--- src/rtl/cp0_irq_ctrl_pkg.sv ---
// Shared CP0 constants: register indices, Status/Cause fields, exception codes, opcodes.
// Pure definitions, no logic state.
package cp0_irq_ctrl_pkg;

    localparam logic [4:0] REG_COUNT   = 5'd9;
    localparam logic [4:0] REG_COMPARE = 5'd11;
    localparam logic [4:0] REG_STATUS  = 5'd12;
    localparam logic [4:0] REG_CAUSE   = 5'd13;
    localparam logic [4:0] REG_EPC     = 5'd14;

    localparam int STATUS_IE  = 0;
    localparam int STATUS_EXL = 1;
    localparam int IRQ_LSB    = 8;
    localparam int EXC_LSB    = 2;

    localparam logic [4:0] EXC_INT = 5'd0;
    localparam logic [4:0] EXC_SYS = 5'd8;
    localparam logic [4:0] EXC_BP  = 5'd9;
    localparam logic [4:0] EXC_RI  = 5'd10;
    localparam logic [4:0] EXC_OV  = 5'd12;

    typedef enum logic [2:0] {
        EXP_NONE    = 3'd0,
        EXP_SYSCALL = 3'd1,
        EXP_RI      = 3'd2,
        EXP_OV      = 3'd3,
        EXP_BREAK   = 3'd4
    } exp_src_e;

    localparam logic [10:0] OP_MFC0   = 11'b010000_00000;
    localparam logic [10:0] OP_MTC0   = 11'b010000_00100;
    localparam logic [31:0] INST_ERET = 32'h4200_0018;

    function automatic logic exp_valid(input logic [2:0] src);
        return (src == EXP_SYSCALL) || (src == EXP_RI) ||
               (src == EXP_OV) || (src == EXP_BREAK);
    endfunction

    function automatic logic [4:0] exc_code(input logic [2:0] src);
        case (src)
            EXP_SYSCALL: return EXC_SYS;
            EXP_RI:      return EXC_RI;
            EXP_OV:      return EXC_OV;
            EXP_BREAK:   return EXC_BP;
            default:     return EXC_INT;
        endcase
    endfunction

endpackage

--- src/rtl/cp0_irq_ctrl_if.sv ---
// Pipeline-side bundle between the core and CP0: decode inputs, redirect/mfc0 outputs.
// No handshake: enable qualifies each cycle, outputs are combinational.
interface cp0_irq_ctrl_if #(
    parameter int NUM_IRQ = 6,
    parameter int DATA_W  = 32
);
    logic                enable;
    logic [2:0]          ExpSrc;
    logic [NUM_IRQ-1:0]  irq;
    logic [31:0]         Inst;
    logic [DATA_W-1:0]   PCin;
    logic [DATA_W-1:0]   Din;
    logic                IsEret;
    logic                HasExp;
    logic                ExRegWrite;
    logic                ExpBlock;
    logic [DATA_W-1:0]   PCout;
    logic [DATA_W-1:0]   Dout;

    modport master (
        output enable, ExpSrc, irq, Inst, PCin, Din,
        input  IsEret, HasExp, ExRegWrite, ExpBlock, PCout, Dout
    );

    modport slave (
        input  enable, ExpSrc, irq, Inst, PCin, Din,
        output IsEret, HasExp, ExRegWrite, ExpBlock, PCout, Dout
    );
endinterface

--- src/rtl/cp0_irq_ctrl_timer.sv ---
// Count/Compare timer; Count free-runs, a match sets a sticky pending flag one edge later.
// Writes take effect at the next edge; no stall input, Count ignores pipeline enable.
module cp0_irq_ctrl_timer #(
    parameter int DATA_W = 32
) (
    input  logic              clk,
    input  logic              rst,
    input  logic              count_we_i,
    input  logic              compare_we_i,
    input  logic [DATA_W-1:0] wdata_i,
    output logic [DATA_W-1:0] count_o,
    output logic [DATA_W-1:0] compare_o,
    output logic              timer_irq_o
);
    logic [DATA_W-1:0] count_q, count_d;
    logic [DATA_W-1:0] compare_q, compare_d;
    logic              pending_q, pending_d;

    always_comb begin
        count_d   = count_we_i ? wdata_i : count_q + DATA_W'(1);
        compare_d = compare_we_i ? wdata_i : compare_q;
        pending_d = pending_q;
        // Compare write acknowledges; a Count write suppresses a match in the same cycle.
        if (compare_we_i)
            pending_d = 1'b0;
        else if (!count_we_i && (count_q == compare_q))
            pending_d = 1'b1;
    end

    always_ff @(posedge clk) begin
        if (rst) begin
            count_q   <= '0;
            compare_q <= '1;
            pending_q <= 1'b0;
        end else begin
            count_q   <= count_d;
            compare_q <= compare_d;
            pending_q <= pending_d;
        end
    end

    assign count_o     = count_q;
    assign compare_o   = compare_q;
    assign timer_irq_o = pending_q;
endmodule

--- src/rtl/cp0_irq_ctrl.sv ---
// CP0 with exception/interrupt entry, eret, mfc0/mtc0; outputs combinational, state next edge.
// No backpressure: enable low stalls all commits except the free-running timer.
module cp0_irq_ctrl
    import cp0_irq_ctrl_pkg::*;
#(
    parameter int                NUM_IRQ      = 6,
    parameter int                DATA_W       = 32,
    parameter logic [DATA_W-1:0] HANDLER_ADDR = 32'h0000_4180
) (
    input  logic          clk,
    input  logic          rst,
    cp0_irq_ctrl_if.slave bus
);
    logic               ie_q, ie_d, exl_q, exl_d;
    logic [NUM_IRQ-1:0] im_q, im_d, ip_q, ip_d, irq_q;
    logic [4:0]         exc_q, exc_d;
    logic [DATA_W-1:0]  epc_q, epc_d;
    logic [DATA_W-1:0]  count, compare, rdata;
    logic               timer_irq;

    logic [4:0] rd;
    logic       sel_ok, is_mfc0, is_mtc0, is_eret, src_vld, int_req;
    logic       has_exp, eret_go, mtc0_we;

    assign rd      = bus.Inst[15:11];
    assign sel_ok  = (bus.Inst[2:0] == 3'd0);
    assign is_mfc0 = (bus.Inst[31:21] == OP_MFC0);
    assign is_mtc0 = (bus.Inst[31:21] == OP_MTC0);
    assign is_eret = (bus.Inst == INST_ERET);
    assign src_vld = exp_valid(bus.ExpSrc);
    assign int_req = ie_q & ~exl_q & |(ip_q & im_q);
    assign has_exp = bus.enable & ~exl_q & (src_vld | int_req);
    assign eret_go = bus.enable & is_eret & ~has_exp;
    assign mtc0_we = bus.enable & is_mtc0 & sel_ok & ~has_exp;

    cp0_irq_ctrl_timer #(.DATA_W(DATA_W)) u_timer (
        .clk          (clk),
        .rst          (rst),
        .count_we_i   (mtc0_we && (rd == REG_COUNT)),
        .compare_we_i (mtc0_we && (rd == REG_COMPARE)),
        .wdata_i      (bus.Din),
        .count_o      (count),
        .compare_o    (compare),
        .timer_irq_o  (timer_irq)
    );

    always_comb begin
        rdata = '0;
        case (rd)
            REG_COUNT:   rdata = count;
            REG_COMPARE: rdata = compare;
            REG_STATUS: begin
                rdata[STATUS_IE]            = ie_q;
                rdata[STATUS_EXL]           = exl_q;
                rdata[IRQ_LSB +: NUM_IRQ]   = im_q;
            end
            REG_CAUSE: begin
                rdata[EXC_LSB +: 5]         = exc_q;
                rdata[IRQ_LSB +: NUM_IRQ]   = ip_q;
            end
            REG_EPC:     rdata = epc_q;
            default:     rdata = '0;
        endcase
    end

    always_comb begin
        ie_d  = ie_q;
        exl_d = exl_q;
        im_d  = im_q;
        exc_d = exc_q;
        epc_d = epc_q;
        ip_d  = irq_q;
        ip_d[NUM_IRQ-1] = irq_q[NUM_IRQ-1] | timer_irq;
        if (has_exp) begin
            epc_d = bus.PCin;
            exl_d = 1'b1;
            exc_d = src_vld ? exc_code(bus.ExpSrc) : EXC_INT;
        end else begin
            if (eret_go)
                exl_d = 1'b0;
            if (mtc0_we) begin
                case (rd)
                    REG_STATUS: begin
                        ie_d  = bus.Din[STATUS_IE];
                        exl_d = bus.Din[STATUS_EXL];
                        im_d  = bus.Din[IRQ_LSB +: NUM_IRQ];
                    end
                    REG_EPC: epc_d = bus.Din;
                    default: ;
                endcase
            end
        end
    end

    always_ff @(posedge clk) begin
        if (rst) begin
            ie_q  <= 1'b0;
            exl_q <= 1'b0;
            im_q  <= '0;
            exc_q <= EXC_INT;
            ip_q  <= '0;
            irq_q <= '0;
            epc_q <= '0;
        end else begin
            ie_q  <= ie_d;
            exl_q <= exl_d;
            im_q  <= im_d;
            exc_q <= exc_d;
            ip_q  <= ip_d;
            irq_q <= bus.irq;
            epc_q <= epc_d;
        end
    end

    assign bus.HasExp     = has_exp;
    assign bus.IsEret     = eret_go;
    assign bus.ExRegWrite = bus.enable & is_mfc0 & ~has_exp;
    assign bus.ExpBlock   = exl_q;
    assign bus.PCout      = has_exp ? HANDLER_ADDR : (eret_go ? epc_q : '0);
    assign bus.Dout       = (is_mfc0 && sel_ok) ? rdata : '0;
endmodule

--- src/flat_wrapper.sv ---
// flat-port wrapper written by rule: the top's interface ports become plain ports
module cp0_irq_ctrl_flat import cp0_irq_ctrl_pkg::*;
#(
    parameter int                NUM_IRQ      = 6,
    parameter int                DATA_W       = 32,
    parameter logic [DATA_W-1:0] HANDLER_ADDR = 32'h0000_4180
)
  (clk, rst, bus_enable, bus_ExpSrc, bus_irq, bus_Inst, bus_PCin, bus_Din, bus_IsEret, bus_HasExp, bus_ExRegWrite, bus_ExpBlock, bus_PCout, bus_Dout);
  cp0_irq_ctrl_if #(.NUM_IRQ(NUM_IRQ), .DATA_W(DATA_W)) bus_i ();
  input  logic clk;
  input  logic rst;
  input wire logic [$bits(bus_i.enable)-1:0] bus_enable;
  input wire logic [$bits(bus_i.ExpSrc)-1:0] bus_ExpSrc;
  input wire logic [$bits(bus_i.irq)-1:0] bus_irq;
  input wire logic [$bits(bus_i.Inst)-1:0] bus_Inst;
  input wire logic [$bits(bus_i.PCin)-1:0] bus_PCin;
  input wire logic [$bits(bus_i.Din)-1:0] bus_Din;
  output wire logic [$bits(bus_i.IsEret)-1:0] bus_IsEret;
  output wire logic [$bits(bus_i.HasExp)-1:0] bus_HasExp;
  output wire logic [$bits(bus_i.ExRegWrite)-1:0] bus_ExRegWrite;
  output wire logic [$bits(bus_i.ExpBlock)-1:0] bus_ExpBlock;
  output wire logic [$bits(bus_i.PCout)-1:0] bus_PCout;
  output wire logic [$bits(bus_i.Dout)-1:0] bus_Dout;
  assign bus_i.enable = bus_enable;
  assign bus_i.ExpSrc = bus_ExpSrc;
  assign bus_i.irq = bus_irq;
  assign bus_i.Inst = bus_Inst;
  assign bus_i.PCin = bus_PCin;
  assign bus_i.Din = bus_Din;
  assign bus_IsEret = bus_i.IsEret;
  assign bus_HasExp = bus_i.HasExp;
  assign bus_ExRegWrite = bus_i.ExRegWrite;
  assign bus_ExpBlock = bus_i.ExpBlock;
  assign bus_PCout = bus_i.PCout;
  assign bus_Dout = bus_i.Dout;
  cp0_irq_ctrl #(.NUM_IRQ(NUM_IRQ), .DATA_W(DATA_W), .HANDLER_ADDR(HANDLER_ADDR)) u_core (.clk(clk), .rst(rst), .bus(bus_i));
endmodule
--- config.mk ---
export PLATFORM = ihp-sg13g2
export DESIGN_NAME = cp0_irq_ctrl_flat
export DESIGN_NICKNAME = d
export VERILOG_FILES = /design/src/rtl/cp0_irq_ctrl_pkg.sv /design/src/rtl/cp0_irq_ctrl_if.sv /design/src/rtl/cp0_irq_ctrl_timer.sv /design/src/rtl/cp0_irq_ctrl.sv /design/src/flat_wrapper.sv
export SDC_FILE = /design/constraint.sdc
export NUM_CORES = 1
export LEC_CHECK = 0
export BUFFER_PORTS_ARGS = -buffer_cell sg13g2_buf_1
export CAP_MARGIN = 0
export CORE_ASPECT_RATIO = 0.75
export CORE_MARGIN = 20
export CORE_UTILIZATION = 45
export DETAILED_ROUTE_END_ITERATION = 8
export PLACE_DENSITY = 0.71
export SLEW_MARGIN = 20
export SYNTH_ARGS = -nofsm -noshare
export SYNTH_HDL_FRONTEND = slang
export SYNTH_SLANG_ARGS = --single-unit
export TNS_END_PERCENT = 10
--- constraint.sdc ---
create_clock -name clk -period 1.4 [get_ports clk]
set_clock_uncertainty 0.1 [all_clocks]
set_input_delay 0.07 -clock clk [delete_from_list [all_inputs] [get_ports clk]]
set_output_delay 0.07 -clock clk [all_outputs]
set_load 0.1 [all_outputs]
# Word level (Yosys, flattened, before mapping)
# Index checks and enable logic that the tools add are counted.
[word_totals]
wordCells = 73
memories = 0
latchBits = 0
register_bits = 122
romBits = 0
input_bits = 108
ramBits = 0
output_inout_bits = 68
[op_classes]
n_reduce_logical = 15
n_shift = 0
n_mux = 18
addsub = 1
n_eq_ne = 13
n_bitwise = 16
magnitude_cmp = 0
mul = 0
div_mod_pow = 0
[op_table]
columns = ["cell", "n"]
rows = [
  ["$mux W32", 7],
  ["$pmux W18 S3", 1],
  ["$add A32 B1 Y32 const B", 1],
  ["$eq A32 B31 Y1 const B", 1],
  ["$eq A32 B32 Y1", 1],
  ["$pmux W6 S5", 1],
  ["$eq A5 B4 Y1 const B", 5],
  ["$eq A11 B10 Y1 const B", 2],
  ["$pmux W5 S4", 1],
  ["$pmux W4 S4", 1],
  ["$and A1 B1 Y1", 11],
  ["$pmux W2 S4", 1],
  ["$and A6 B6 Y6", 1],
  ["$eq A3 B2 Y1 const B", 2],
  ["$reduce_or A6 Y1", 1],
  ["$logic_and A1 B1 Y1", 4],
  ["$mux W1", 4],
  ["$mux W4", 1],
  ["$reduce_bool A2 Y1", 2],
  ["$eq A3 B1 Y1 const B", 1],
  ["$eq A3 B3 Y1 const B", 1],
  ["$logic_not A3 Y1", 1],
  ["$logic_or A1 B1 Y1", 3],
  ["$pmux W1 S3", 1],
  ["6 further kinds", 8],
]

# Depth between registers and ports, before layout
# Gate-level depths: netlist (run 1).
[depth]
depth_word = 12
ltp_mapped = 10
ltp_nobuf = 6

# By module
# Synthesis (run 1) repeated with hierarchy kept, for this count alone.
[unflattened]
hier_cells = 919
area_unflattened_um2 = 13521.1
[modules_own_cells]
columns = ["module", "area_per_inst_um2", "seq_area_each_um2", "n_inst", "cells_per_inst"]
rows = [
  ["cp0_irq_ctrl", 6962.1, 2743.4, 1, 513],
  ["cp0_irq_ctrl_timer", 6559.1, 3184.3, 1, 406],
]

# Least setup slack after synthesis (run 1)
# OpenSTA, ideal clock, no wires.
[synth_path]
path_type = "flip-flop to output port"
from = "reg u_core.exl_q (netlist: u_core.bus.ExpBlock)"
to = "out bus_ExRegWrite"
setup_slack_ps = -1397
stages_incl_launch_ff = 9
t_arrival_ps = 2627
required_time_ps = 1230
path_buffers = 3
cell_sequence = "dfrbpq_1 nor2b_1 and2_1 a22oi_1 buf_1 buf_2 inv_1 buf_2 nor4_1"
[synth_between]
elab_chain_cells = 7
elab_cells_between_ends = 8
cone_classes = "8 x bitwise"
[synth_lines]
columns = ["item", "line", "rtl"]
rows = [
  ["start, declared", "cp0_irq_ctrl.sv:14", "logic ie_q, ie_d, exl_q, exl_d;"],
  ["start signal, assigned", "cp0_irq_ctrl.sv:106", "exl_q <= exl_d;"],
  ["$not A1 Y1 *", "cp0_irq_ctrl.sv:31, cp0_irq_ctrl.sv:32", ""],
  ["$and A1 B1 Y1 (2 in a row)", "cp0_irq_ctrl.sv:31", "assign int_req = ie_q & ~exl_q & |(ip_q & im_q);"],
  ["$or A1 B1 Y1", "cp0_irq_ctrl.sv:32", "assign has_exp = bus.enable & ~exl_q & (src_vld | int_req);"],
  ["$and A1 B1 Y1 *", "cp0_irq_ctrl.sv:32", ""],
  ["net bus_HasExp", "flat_wrapper.sv:19", "output wire logic [$bits(bus_i.HasExp)-1:0] bus_HasExp;"],
  ["$not A1 Y1 (no line) *", "-", ""],
  ["$and A1 B1 Y1 *", "cp0_irq_ctrl.sv:117", "assign bus.ExRegWrite = bus.enable & is_mfc0 & ~has_exp;"],
  ["end, declared", "flat_wrapper.sv:20", "output wire logic [$bits(bus_i.ExRegWrite)-1:0] bus_ExRegWrite;"],
]
# Mark *: on every way through the listed nets, which the timed path passes. The rest lies on a longest branch.

# Worst setup path in the final report (run 1)
[layout_path]
from = "reg u_core.ip_q[5]"
to = "out bus_ExRegWrite"
[layout_between]
elab_chain_cells = 7
[layout_lines]
columns = ["item", "line", "rtl"]
rows = [
  ["start, declared", "cp0_irq_ctrl.sv:15", "logic [NUM_IRQ-1:0] im_q, im_d, ip_q, ip_d, irq_q;"],
  ["start signal, assigned", "cp0_irq_ctrl.sv:109", "ip_q <= ip_d;"],
  ["$and A6 B6 Y6", "cp0_irq_ctrl.sv:31", ""],
  ["$reduce_or A6 Y1", "cp0_irq_ctrl.sv:31", ""],
  ["$and A1 B1 Y1", "cp0_irq_ctrl.sv:31", ""],
  ["$or A1 B1 Y1", "cp0_irq_ctrl.sv:32", ""],
  ["$and A1 B1 Y1", "cp0_irq_ctrl.sv:32", ""],
  ["$not A1 Y1 (no line)", "-", ""],
  ["$and A1 B1 Y1", "cp0_irq_ctrl.sv:117", ""],
]
# No other way between the ends.

==> flow_summary.ini, run 1 <==
[global_route]
global_route.usage.total = 0.115
grt_start_max_net_pins = 17
grt_first_pass_wirelength_mm = 59.7
use_metal3 = 0.178
number_of_global_route_vias_before_repair = 8337
gr-usage-metal4 = 0.00368
busiest_layer = Metal2
metal2_usage = 0.291
initial_antenna_violation_count = 0
grt_remaining_overflow = 0

[logic_synthesis]
yosysWarningCount = 1
synth_top_area_frac = 0.445
yosysSeqAreaShare = 0.445
ys_top_cells_by_area = sg13g2_dfrbpq_1 45%, sg13g2_nor2_1 6.5%, sg13g2_a21oi_1 6.5%
netlist.top_cell.by_area = sg13g2_dfrbpq_1
post_synth_num_cell_types = 30
netlist_area_mm2 = 0.0133
synthesis.area_per_instance_um2 = 14.9
synthCells = 896
ys_seq_elements = 121

[sta]
fin_ws_ns = -0.447
slew-limit-headroom = 0.828
slew_violations = 0
period_needed_ns = 1.85
final.period_utilization = 1.32
worst_slew_pin_slew_ns = 0.431
setup_viol_count_final = 145
final-hold-violation-count = 0
max_fanout_violation_count = 1
setup_repair_after_global_routing_missed_its_margin = yes
fmax_ghz = 0.541
aggregate_negative_setup_slack_ns = -35.09

[critical_path]
critical_path.reg2reg.startpoint = u_core.ip_q[5]$_SDFF_PP0_
cp-start-kind = flop
worstSetupPathType = reg2out
crit_arrival_ns = 1.68
regToRegSetupSlack_ns = -0.32
critical_path.most_common_cell = sg13g2_buf_8
path_cells = a22oi_1 -> nand3_1 -> a22oi_1 -> buf_1 -> buf_2 -> buf_8 -> buf_8 -> inv_8 -> nor4_2 -> buf_8
largest_incremental_delay_on_the_critical_path_ns = 0.20
reg2reg_to = u_core.u_timer.count_o[13]$_SDFF_PP0_
worstPathMaxFanout = 6
critical_path_slowest_stage_cell = sg13g2_nand3_1
rr_worst_depth = 12
critical_path.endpoint_type = primary output
worstSetupStartpoint = u_core.ip_q[5]$_SDFF_PP0_
worst-endpoint-required_ns = 1.23

[power_and_ir_drop]
leakagePower_nw = 668
internal_power_mw = 8.46
switching_power_of_the_nets_mw = 1.89
swShare = 0.182
sequentialPowerShare = 0.458
worst_ir_drop_vdd_mv = 33.3
clkPwrFrac = 0.470
p_comb_frac = 0.072
power_per_cell_area_mw_per_mm2 = 482

[routing]
postRouteAntennaNets = 0
vias_per_cell = 5.79
drc_errors = 0
routedWlPerCell_um = 28.4
first_pass_iters = 5
finalWirelength_mm = 40.4
initial_drc_count = 625
vias = 8251

[clock_tree]
clock_path_buffers = 3
clk_transition_reported_paths_ns = 0.02
worst_skew_pair.late_latency_ns = 0.37
numClockSinks = 121
cts_root_buffer = sg13g2_buf_8
clock_tree.htree_level_count = 5
cts_tree = built
clock_buffers_created_by_tritoncts = 49

[die]
initial_core_util = 0.467
die_footprint_mm2 = 0.0451
rows = 38
chipHeight_um = 189
placeableCoreArea_mm2 = 0.0285
tap_cell_count = 0
die_width_um = 239
pin_count = 176

[final_layout]
layout.area.seq_mm2 = 0.00593
mostFrequentLayoutCells = 198 x sg13g2_buf_1, 126 x sg13g2_buf_8, 121 x sg13g2_tiehi
layout.core_utilization = 0.754
area_taken_by_multi_input_logic_gates_mm2 = 0.00691
mostFrequentLayoutCell = sg13g2_buf_1
postLayoutCellArea_mm2 = 0.0215
post_route_cells_drive_above_1_share = 0.219
n_fill_cell = 1146
final_nets = 1526
antenna-diode-count = 0
area_delta_synth_final_pct = 61.2

[placed_design]
place_ws_ns = -0.124
placement.cell_area_mm2 = 0.0178
io_buffers = 175
hpwl_mm = 29.6
gp_congestion = 0.546

[worst_hold_path]
holdPathStages = 3
holdCritPathClass = in2reg
min_to = u_core.irq_q[4]$_SDFF_PP0_
hold_path_startpoint = bus_irq[4]

[run_status]
violations_in_the_final_reports = fanout limit, setup timing
outcome = complete, but fails checks

[run]
drv_cap = 0
## critical path: cells and delay by family, from the launching register on
family,cells,cell delay (ns)
compound gates,2,0.27
buf+inv,6,0.52
flops,1,0.17
simple gates,2,0.35
## worst max path at each step
stage | endpoint | slack [ns] | cells past startpoint
3_3_place_gp | u_core.u_timer.count_o[13]$_SDFF_PP0_ | -0.11 | 9
5_1_grt | bus_PCout[21] | -0.58 | 9
6_report | bus_ExRegWrite | -0.45 | 10
2_1_floorplan | bus_ExRegWrite | -0.35 | 8
3_5_place_dp | u_core.epc_q[9]$_SDFFE_PP0P_ | -0.12 | 11
4_1_cts | bus_PCout[21] | -0.45 | 9
## cells in the mapped netlist, drive strengths merged
library cell	n
nand2	40
or4	1
a21oi	95
dfrbpq	121
and2	43
xnor2	23
xor2	41
nand3b	1
a22oi	42
nor2b	20
and4	6
a21o	3
mux2	14
nand2b	28
nor4	23
tiehi	1
a221oi	6
nor3	81
buf	90
nor2	121
nand3	12
o21ai	50
nand4	16
inv	16
and3	2
## sequential cells by signal (all words and copies together), names as in the netlist
| register | cells |
|---|---|
| u_core.bus.ExpBlock | 1 |
| u_core.irq_q | 6 |
| u_core.exc_q | 4 |
| u_core.u_timer.timer_irq_o | 1 |
| u_core.im_q | 6 |
| u_core.u_timer.count_o | 32 |
| u_core.ip_q | 6 |
| u_core.ie_q | 1 |
| u_core.u_timer.compare_o | 32 |
| u_core.epc_q | 32 |
## cell type report
type	instances	share of cell area
Timing Repair Buffer	441	0.284
Multi-Input combinational cell	668	0.322
Clock inverter	7	0.00178
Tie cell	121	0.0409
Clock buffer	50	0.0704
Inverter	16	0.00465
Sequential cell	121	0.277
## routing by layer
layer | wire, um | share of wire
Metal5 | 54 | 0.0013
Metal4 | 2410 | 0.060
Metal3 | 17000 | 0.42
Metal2 | 21000 | 0.52
## power groups by stage
stage / combinational [mW] / sequential, mW / clock (mW)
final: 0.744 / 4.74 / 4.86
after global routing: 0.800 / 4.75 / 5.03
after CTS: 0.675 / 4.74 / 4.84
after detailed placement: 0.501 / 4.77 / 0
after global placement: 0.489 / 4.77 / 0
after floorplan: 0.288 / 4.75 / 0
## what timing repair did
item                       in CTS  in global routing
setup endpoints to repair     161                176
hold buffers                   76                  0
hold endpoints to repair      114                  0
setup buffers                   6                  1
resized for setup              57                 79
pin swaps                       8                  3
## metrics by stage
| stage | instances | hold slack, ns | power (mW) |
|---|---|---|---|
| global route | 1424 | 0.0844 | 10.6 |
| detailed placement | 1284 | 0.122 | 5.27 |
| global placement | 1284 | 0.121 | 5.26 |
| finish | 1424 | 0.120 | 10.3 |
| CTS | 1423 | 0.103 | 10.3 |
| floorplan | 1016 | 0.0601 | 5.04 |
## cells by family (layout without fill, tap and decap cells)
kind of cell              count (synthesis)  count (layout)  synth area share
and+or+nand+nor                         394             394             0.258
AOI/OAI and AO/OA                       196             196             0.142
DFF                                     121             121             0.445
buffers and inverters                   106             514            0.0652
xor gates and xnor gates                 64              64            0.0698
muxes                                    14              14            0.0191
other                                     1             121          0.000545
Note: power is estimated with default switching activity, not from simulation.
==> run 2, diff against run 1 <==
--- a/config.mk
+++ b/config.mk
@@ -8,7 +8,7 @@
 export BUFFER_PORTS_ARGS = -buffer_cell sg13g2_buf_1
 export CAP_MARGIN = 0
 export CORE_ASPECT_RATIO = 0.75
-export CORE_MARGIN = 20
+export CORE_MARGIN = 17
 export CORE_UTILIZATION = 45
 export DETAILED_ROUTE_END_ITERATION = 8
 export PLACE_DENSITY = 0.71
==> run 2 against run 1 <==
Net effect: the flow still finishes with violations (fanout limit, setup timing); largest cell class unchanged; clock power barely moved; sequential share of layout area is 0.49 points lower; sequential power about the same; critical path depth down 2; flip-flop and latch count stayed put; die area decreased by 5.6%; wire length is 0.64% lower; clock-buffer cell count stayed put; critical path type unchanged; combinational power is 8.1% higher.
==> flow_summary.ini, run 2 (synthesis gave the netlist of run 1 again) <==
[critical_path]
reg2reg_to = u_core.u_timer.compare_o[17]$_SDFFE_PP1P_
crit_arrival_ns = 1.63
worstSetupPathType = reg2out
critical_path.reg2reg.startpoint = u_core.ip_q[0]$_SDFF_PP0_
worstPathBufferInverterCount = 3
worstPathMaxFanout = 8
cp-start-kind = flop
worst-endpoint-required_ns = 1.23
critical_path_slowest_stage_cell = sg13g2_nand3_1
path_cells = a22oi_1 -> nand3_1 -> a22oi_1 -> and2_2 -> buf_8 -> buf_16 -> and2_2 -> buf_8
critical_path.endpoint_type = primary output
largest_incremental_delay_on_the_critical_path_ns = 0.22
cell_family_with_most_cp_delay = simple AND/OR/NAND/NOR gates
rr_worst_depth = 12
regToRegSetupSlack_ns = -0.33

[run_status]
outcome = complete, but fails checks
violations_in_the_final_reports = fanout limit, setup timing

[global_route]
grt_start_max_net_pins = 17
number_of_global_route_vias_before_repair = 8291
global_route.usage.total = 0.119
grt_remaining_overflow = 0
grt_first_pass_wirelength_mm = 59.3
initial_antenna_violation_count = 0

[sta]
period_needed_ns = 1.80
final-hold-violation-count = 0
aggregate_negative_setup_slack_ns = -32.23
worst_slew_pin_slew_ns = 0.427
fin_ws_ns = -0.396
slew_violations = 0
final.period_utilization = 1.28
hold_ws_ns = 0.119
fmax_ghz = 0.557
slew-limit-headroom = 0.830
setup_viol_count_final = 141
max_fanout_violation_count = 1
setup_repair_after_global_routing_missed_its_margin = yes

[power_and_ir_drop]
worst_ir_drop_vdd_mv = 9.02
power_per_cell_area_mw_per_mm2 = 475
p_total_mw = 10.4
leakagePower_nw = 653

[routing]
postRouteAntennaNets = 0
wl_metal4_mm = 1.88
first_pass_iters = 5
metal2Wirelength_mm = 21.7
vias = 8238
finalWirelength_mm = 40.1
drc_errors = 0
routed.top_layer = Metal5
wl_metal3_mm = 16.5
initial_drc_count = 595
routedWlPerCell_um = 27.8
vias_per_cell = 5.71

[clock_tree]
worst_skew_pair.late_latency_ns = 0.37
cts_tree = built
numClockSinks = 121
cts_root_buffer = sg13g2_buf_8
clock_path_buffers = 3
clk_transition_reported_paths_ns = 0.02
clock_tree.htree_level_count = 5
clock_buffers_created_by_tritoncts = 49

[die]
die_footprint_mm2 = 0.0426
die_width_um = 233
initial_core_util = 0.467
tap_cell_count = 0
rows = 38
chipHeight_um = 183
placeableCoreArea_mm2 = 0.0285
pin_count = 176

[worst_hold_path]
hold_path_startpoint = bus_Inst[14]
min_to = u_core.epc_q[2]$_SDFFE_PP0P_
holdPathStages = 6
holdCritPathClass = in2reg

[placed_design]
gp_congestion = 0.520
hpwl_mm = 28.6
io_buffers = 175

[final_layout]
final_nets = 1544
mostFrequentLayoutCells = 210 x sg13g2_buf_1, 134 x sg13g2_buf_8, 121 x sg13g2_tiehi
layout.core_utilization = 0.767
area_delta_synth_final_pct = 64.0
mostFrequentLayoutCell = sg13g2_buf_1
antenna-diode-count = 0
post_route_cells_drive_above_1_share = 0.215

[run]
drv_cap = 0
run 2: cell count changes in the layout (fill, tap and decap cells not counted), moves of 3 or more:
cell            previous run  this run
sg13g2_nor3_1             68        44
sg13g2_nor3_2             13        37
sg13g2_a21oi_1            67        89
sg13g2_a21oi_2            28         6
sg13g2_buf_1             198       210
sg13g2_buf_4              26        17
sg13g2_buf_8             126       134
sg13g2_nor2_1             96       103
sg13g2_nor2_2             25        18
sg13g2_buf_16             27        31
sg13g2_buf_2              38        41
run 2: stage by stage:
step | area [um^2] | setup slack, ns | instances
floorplan | 14300 | -0.346 | 1016
global placement | 17900 | -0.129 | 1299
detailed placement | 17900 | -0.194 | 1299
CTS | 21200 | -0.363 | 1438
global route | 21800 | -0.534 | 1442
finish | 21800 | -0.396 | 1442
run 2: worst register-to-register path: cells and delay by family, from the launching register on:
kind	cells	stage delay, ns
buf+inv	6	0.58
simple gates	3	0.40
compound gates	3	0.33
flops	1	0.18
run 2: repair_timing:
| item | CTS | global route |
|---|---|---|
| endpoints found under the hold margin | 114 | 0 |
| cloned | 0 | 0 |
| gates resized for setup | 85 | 65 |
| setup buffers | 6 | 4 |
| pin swaps | 14 | 8 |
| hold buffers | 76 | 0 |
| setup endpoints to repair | 160 | 175 |
run 2: metal layers:
layer,up-vias,track usage
Metal1,4152,-
Metal2,3781,0.307
Metal3,295,0.184
Metal4,10,0.00175
Metal5,-,0
run 2: worst max path at each step:
stage / to / depth (start not counted) / startpoint / slack (ns)
2_1_floorplan: bus_ExRegWrite / 8 / u_core.bus.ExpBlock$_SDFF_PP0_ / -0.35
3_3_place_gp: bus_PCout[20] / 10 / bus_Inst[5] / -0.13
3_5_place_dp: u_core.epc_q[16]$_SDFFE_PP0P_ / 11 / bus_Inst[2] / -0.19
4_1_cts: bus_PCout[19] / 8 / u_core.ip_q[0]$_SDFF_PP0_ / -0.36
5_1_grt: bus_PCout[20] / 8 / u_core.ip_q[0]$_SDFF_PP0_ / -0.53
6_report: bus_PCout[24] / 8 / u_core.ip_q[0]$_SDFF_PP0_ / -0.40
run 2: area by class of cell:
| cell class | count | area [um^2] |
|---|---|---|
| flip-flops and latches | 121 | 5930 |
| repair buffers | 459 | 6440 |
| inverters | 16 | 99.8 |
| multi-input cells | 668 | 6930 |
| clock buffers | 50 | 1510 |
| tie cells | 121 | 878 |
| clock inverters | 7 | 38.1 |
| fillers | 1124 | 6650 |
run 2: where the power goes:
group / internal, mW / switching, mW / total [mW]
Combinational: 0.419 / 0.386 / 0.804
Clock: 3.40 / 1.43 / 4.83
Sequential: 4.68 / 0.0574 / 4.74
==> run 3, diff against run 2 <==
--- a/config.mk
+++ b/config.mk
@@ -11,7 +11,7 @@
 export CORE_MARGIN = 17
 export CORE_UTILIZATION = 45
 export DETAILED_ROUTE_END_ITERATION = 8
-export PLACE_DENSITY = 0.71
+export PLACE_DENSITY = 0.68
 export SLEW_MARGIN = 20
 export SYNTH_ARGS = -nofsm -noshare
 export SYNTH_HDL_FRONTEND = slang
==> constraint.sdc (replaced) <==
create_clock -name clk -period 2.1 [get_ports clk]
set_clock_uncertainty 0.1 [all_clocks]
set_input_delay 0.105 -clock clk [delete_from_list [all_inputs] [get_ports clk]]
set_output_delay 0.105 -clock clk [all_outputs]
set_load 0.1 [all_outputs]
==> run 3 against run 2 <==
Net effect: the flow finishes with violations (fanout limit); clock power fell by 34%; sequential share of layout area up 3.3 points; non-clock buffer count fell by 72; clock-buffer cell count is the same; register-to-register slack gained 0.45 ns; die area unchanged; highest routed layer unchanged.
==> flow_summary.ini, run 3 (synthesis gave the netlist of run 1 again) <==
[die]
initial_core_util = 0.467
rows = 38
die_footprint_mm2 = 0.0426
tap_cell_count = 0
placeableCoreArea_mm2 = 0.0285
die_width_um = 233
pin_count = 176
chipHeight_um = 183

[run]
drv_cap = 0

[sta]
slew-limit-headroom = 0.831
setup_repair_after_global_routing_missed_its_margin = no
fin_ws_ns = 0.124
period_needed_ns = 1.98
fmax_ghz = 0.506
aggregate_negative_setup_slack_ns = 0
setup_viol_count_final = 0
slew_violations = 0
final.period_utilization = 0.941
worst_slew_pin_slew_ns = 0.425
final-hold-violation-count = 0
hold_ws_ns = 0.0277
max_fanout_violation_count = 1

[power_and_ir_drop]
internal_power_mw = 5.62
p_total_mw = 6.82
swShare = 0.176
power_per_cell_area_mw_per_mm2 = 350
switching_power_of_the_nets_mw = 1.20
leakagePower_nw = 710
sequentialPowerShare = 0.464
clkPwrFrac = 0.471
worst_ir_drop_vdd_mv = 6.72
p_comb_frac = 0.065

[worst_hold_path]
holdCritPathClass = in2reg

[critical_path]
cell_family_with_most_cp_delay = buffers and inverters
path_cells = a22oi_1 -> nand3_1 -> a22oi_1 -> buf_1 -> buf_2 -> buf_1 -> buf_2 -> o21ai_1 -> a21oi_1 -> dlygate4sd3_1
critical_path.endpoint_type = flop
largest_incremental_delay_on_the_critical_path_ns = 0.38
worstSetupPathType = reg2reg
crit_arrival_ns = 2.12
cp-start-kind = flop
critical_path_slowest_stage_cell = sg13g2_dlygate4sd3_1
worstPathMaxFanout = 7
worstPathBufferInverterCount = 5
worst-endpoint-required_ns = 2.24

[clock_tree]
clock_buffers_created_by_tritoncts = 49
cts_root_buffer = sg13g2_buf_8
clock_path_buffers = 3
clk_transition_reported_paths_ns = 0.03
clock_tree.htree_level_count = 5
numClockSinks = 121
worst_skew_pair.late_latency_ns = 0.37
cts_tree = built

[placed_design]
gp_congestion = 0.545
hpwl_mm = 27.9
place_ws_ns = 0.280
dp.cells = 1213
io_buffers = 175
placement.cell_area_mm2 = 0.0163

[final_layout]
area_delta_synth_final_pct = 46.4
post_route_cells_drive_above_1_share = 0.107
mostFrequentLayoutCell = sg13g2_buf_1
final_nets = 1472
postLayoutCellArea_mm2 = 0.0195
layout.core_utilization = 0.684
antenna-diode-count = 0
mostFrequentLayoutCells = 198 x sg13g2_buf_1, 121 x sg13g2_tiehi, 120 x sg13g2_nor2_1, 120 x sg13g2_dfrbpq_1, 98 x sg13g2_dlygate4sd3_1
layout.cells.non_filler = 1370
n_fill_cell = 1414

[global_route]
grt_first_pass_wirelength_mm = 56.0
grt_start_max_net_pins = 17
initial_antenna_violation_count = 0
number_of_global_route_vias_before_repair = 7925
global_route.usage.total = 0.113
grt_remaining_overflow = 0

[routing]
initial_drc_count = 449
routedWlPerCell_um = 26.5
postRouteAntennaNets = 0
vias_per_cell = 5.51
drc_errors = 0
wl_metal3_mm = 16.4
wl_metal4_um = 871
metal2Wirelength_mm = 19.0
routed.top_layer = Metal5
first_pass_iters = 4
finalWirelength_mm = 36.3
vias = 7554

[run_status]
violations_in_the_final_reports = fanout limit
outcome = complete, but fails checks
run 3: cell count changes in the layout (fill, tap and decap cells not counted), sizes merged:
| cell | previous run | this run |
|---|---|---|
| dlygate4sd3 | 76 | 98 |
| buf | 433 | 339 |
run 3: cell type report:
class | instances | area, um^2 | share of cell area
Inverter | 16 | 87.1 | 0.00447
Clock buffer | 50 | 1510 | 0.0776
Sequential cell | 121 | 5930 | 0.304
Clock inverter | 7 | 38.1 | 0.00196
Multi-Input combinational cell | 668 | 6520 | 0.335
Timing Repair Buffer | 387 | 4520 | 0.232
Tie cell | 121 | 878 | 0.0451
run 3: what timing repair did:
| item | CTS | global route |
|---|---|---|
| hold buffers | 98 | 0 |
| pin swaps | 1 | 0 |
| setup endpoints to repair | 14 | 27 |
| gates resized for setup | 0 | 7 |
| endpoints found under the hold margin | 114 | 0 |
| setup buffers | 2 | 0 |
run 3: tightest hold or removal path, stage by stage:
cell and delay (ns):
sg13g2_buf_1 0.09, sg13g2_nor2b_1 0.13, sg13g2_nand2_1 0.06, sg13g2_a21oi_1 0.06
run 3: final timing paths:
kind                                                   from                             to  slack, ns  depth (start not counted)
worst min register to register   u_core.irq_q[3]$_SDFF_PP0_      u_core.ip_q[3]$_SDFF_PP0_       0.16                          1
worst max register to register  u_core.im_q[1]$_SDFFE_PP0P_  u_core.epc_q[10]$_SDFFE_PP0P_       0.12                         10
worst min-delay path                             bus_enable   u_core.exc_q[3]$_SDFFE_PP0P_       0.03                          4
worst max-delay path            u_core.im_q[1]$_SDFFE_PP0P_  u_core.epc_q[10]$_SDFFE_PP0P_       0.12                         10
run 3: power by group through the flow:
stage | Combinational (mW) | Clock (mW) | Sequential [mW]
2_1_floorplan | 0.181 | 0 | 3.17
3_3_place_gp | 0.304 | 0 | 3.18
3_5_place_dp | 0.307 | 0 | 3.18
4_1_cts | 0.435 | 3.21 | 3.16
5_1_grt | 0.484 | 3.33 | 3.17
6_report | 0.445 | 3.21 | 3.16
run 3: layer usage:
metal   GRT usage  vias up
Metal2      0.276     3392
Metal5          0        -
Metal4    0.00165        3
Metal3      0.185      153
Metal1          -     4006
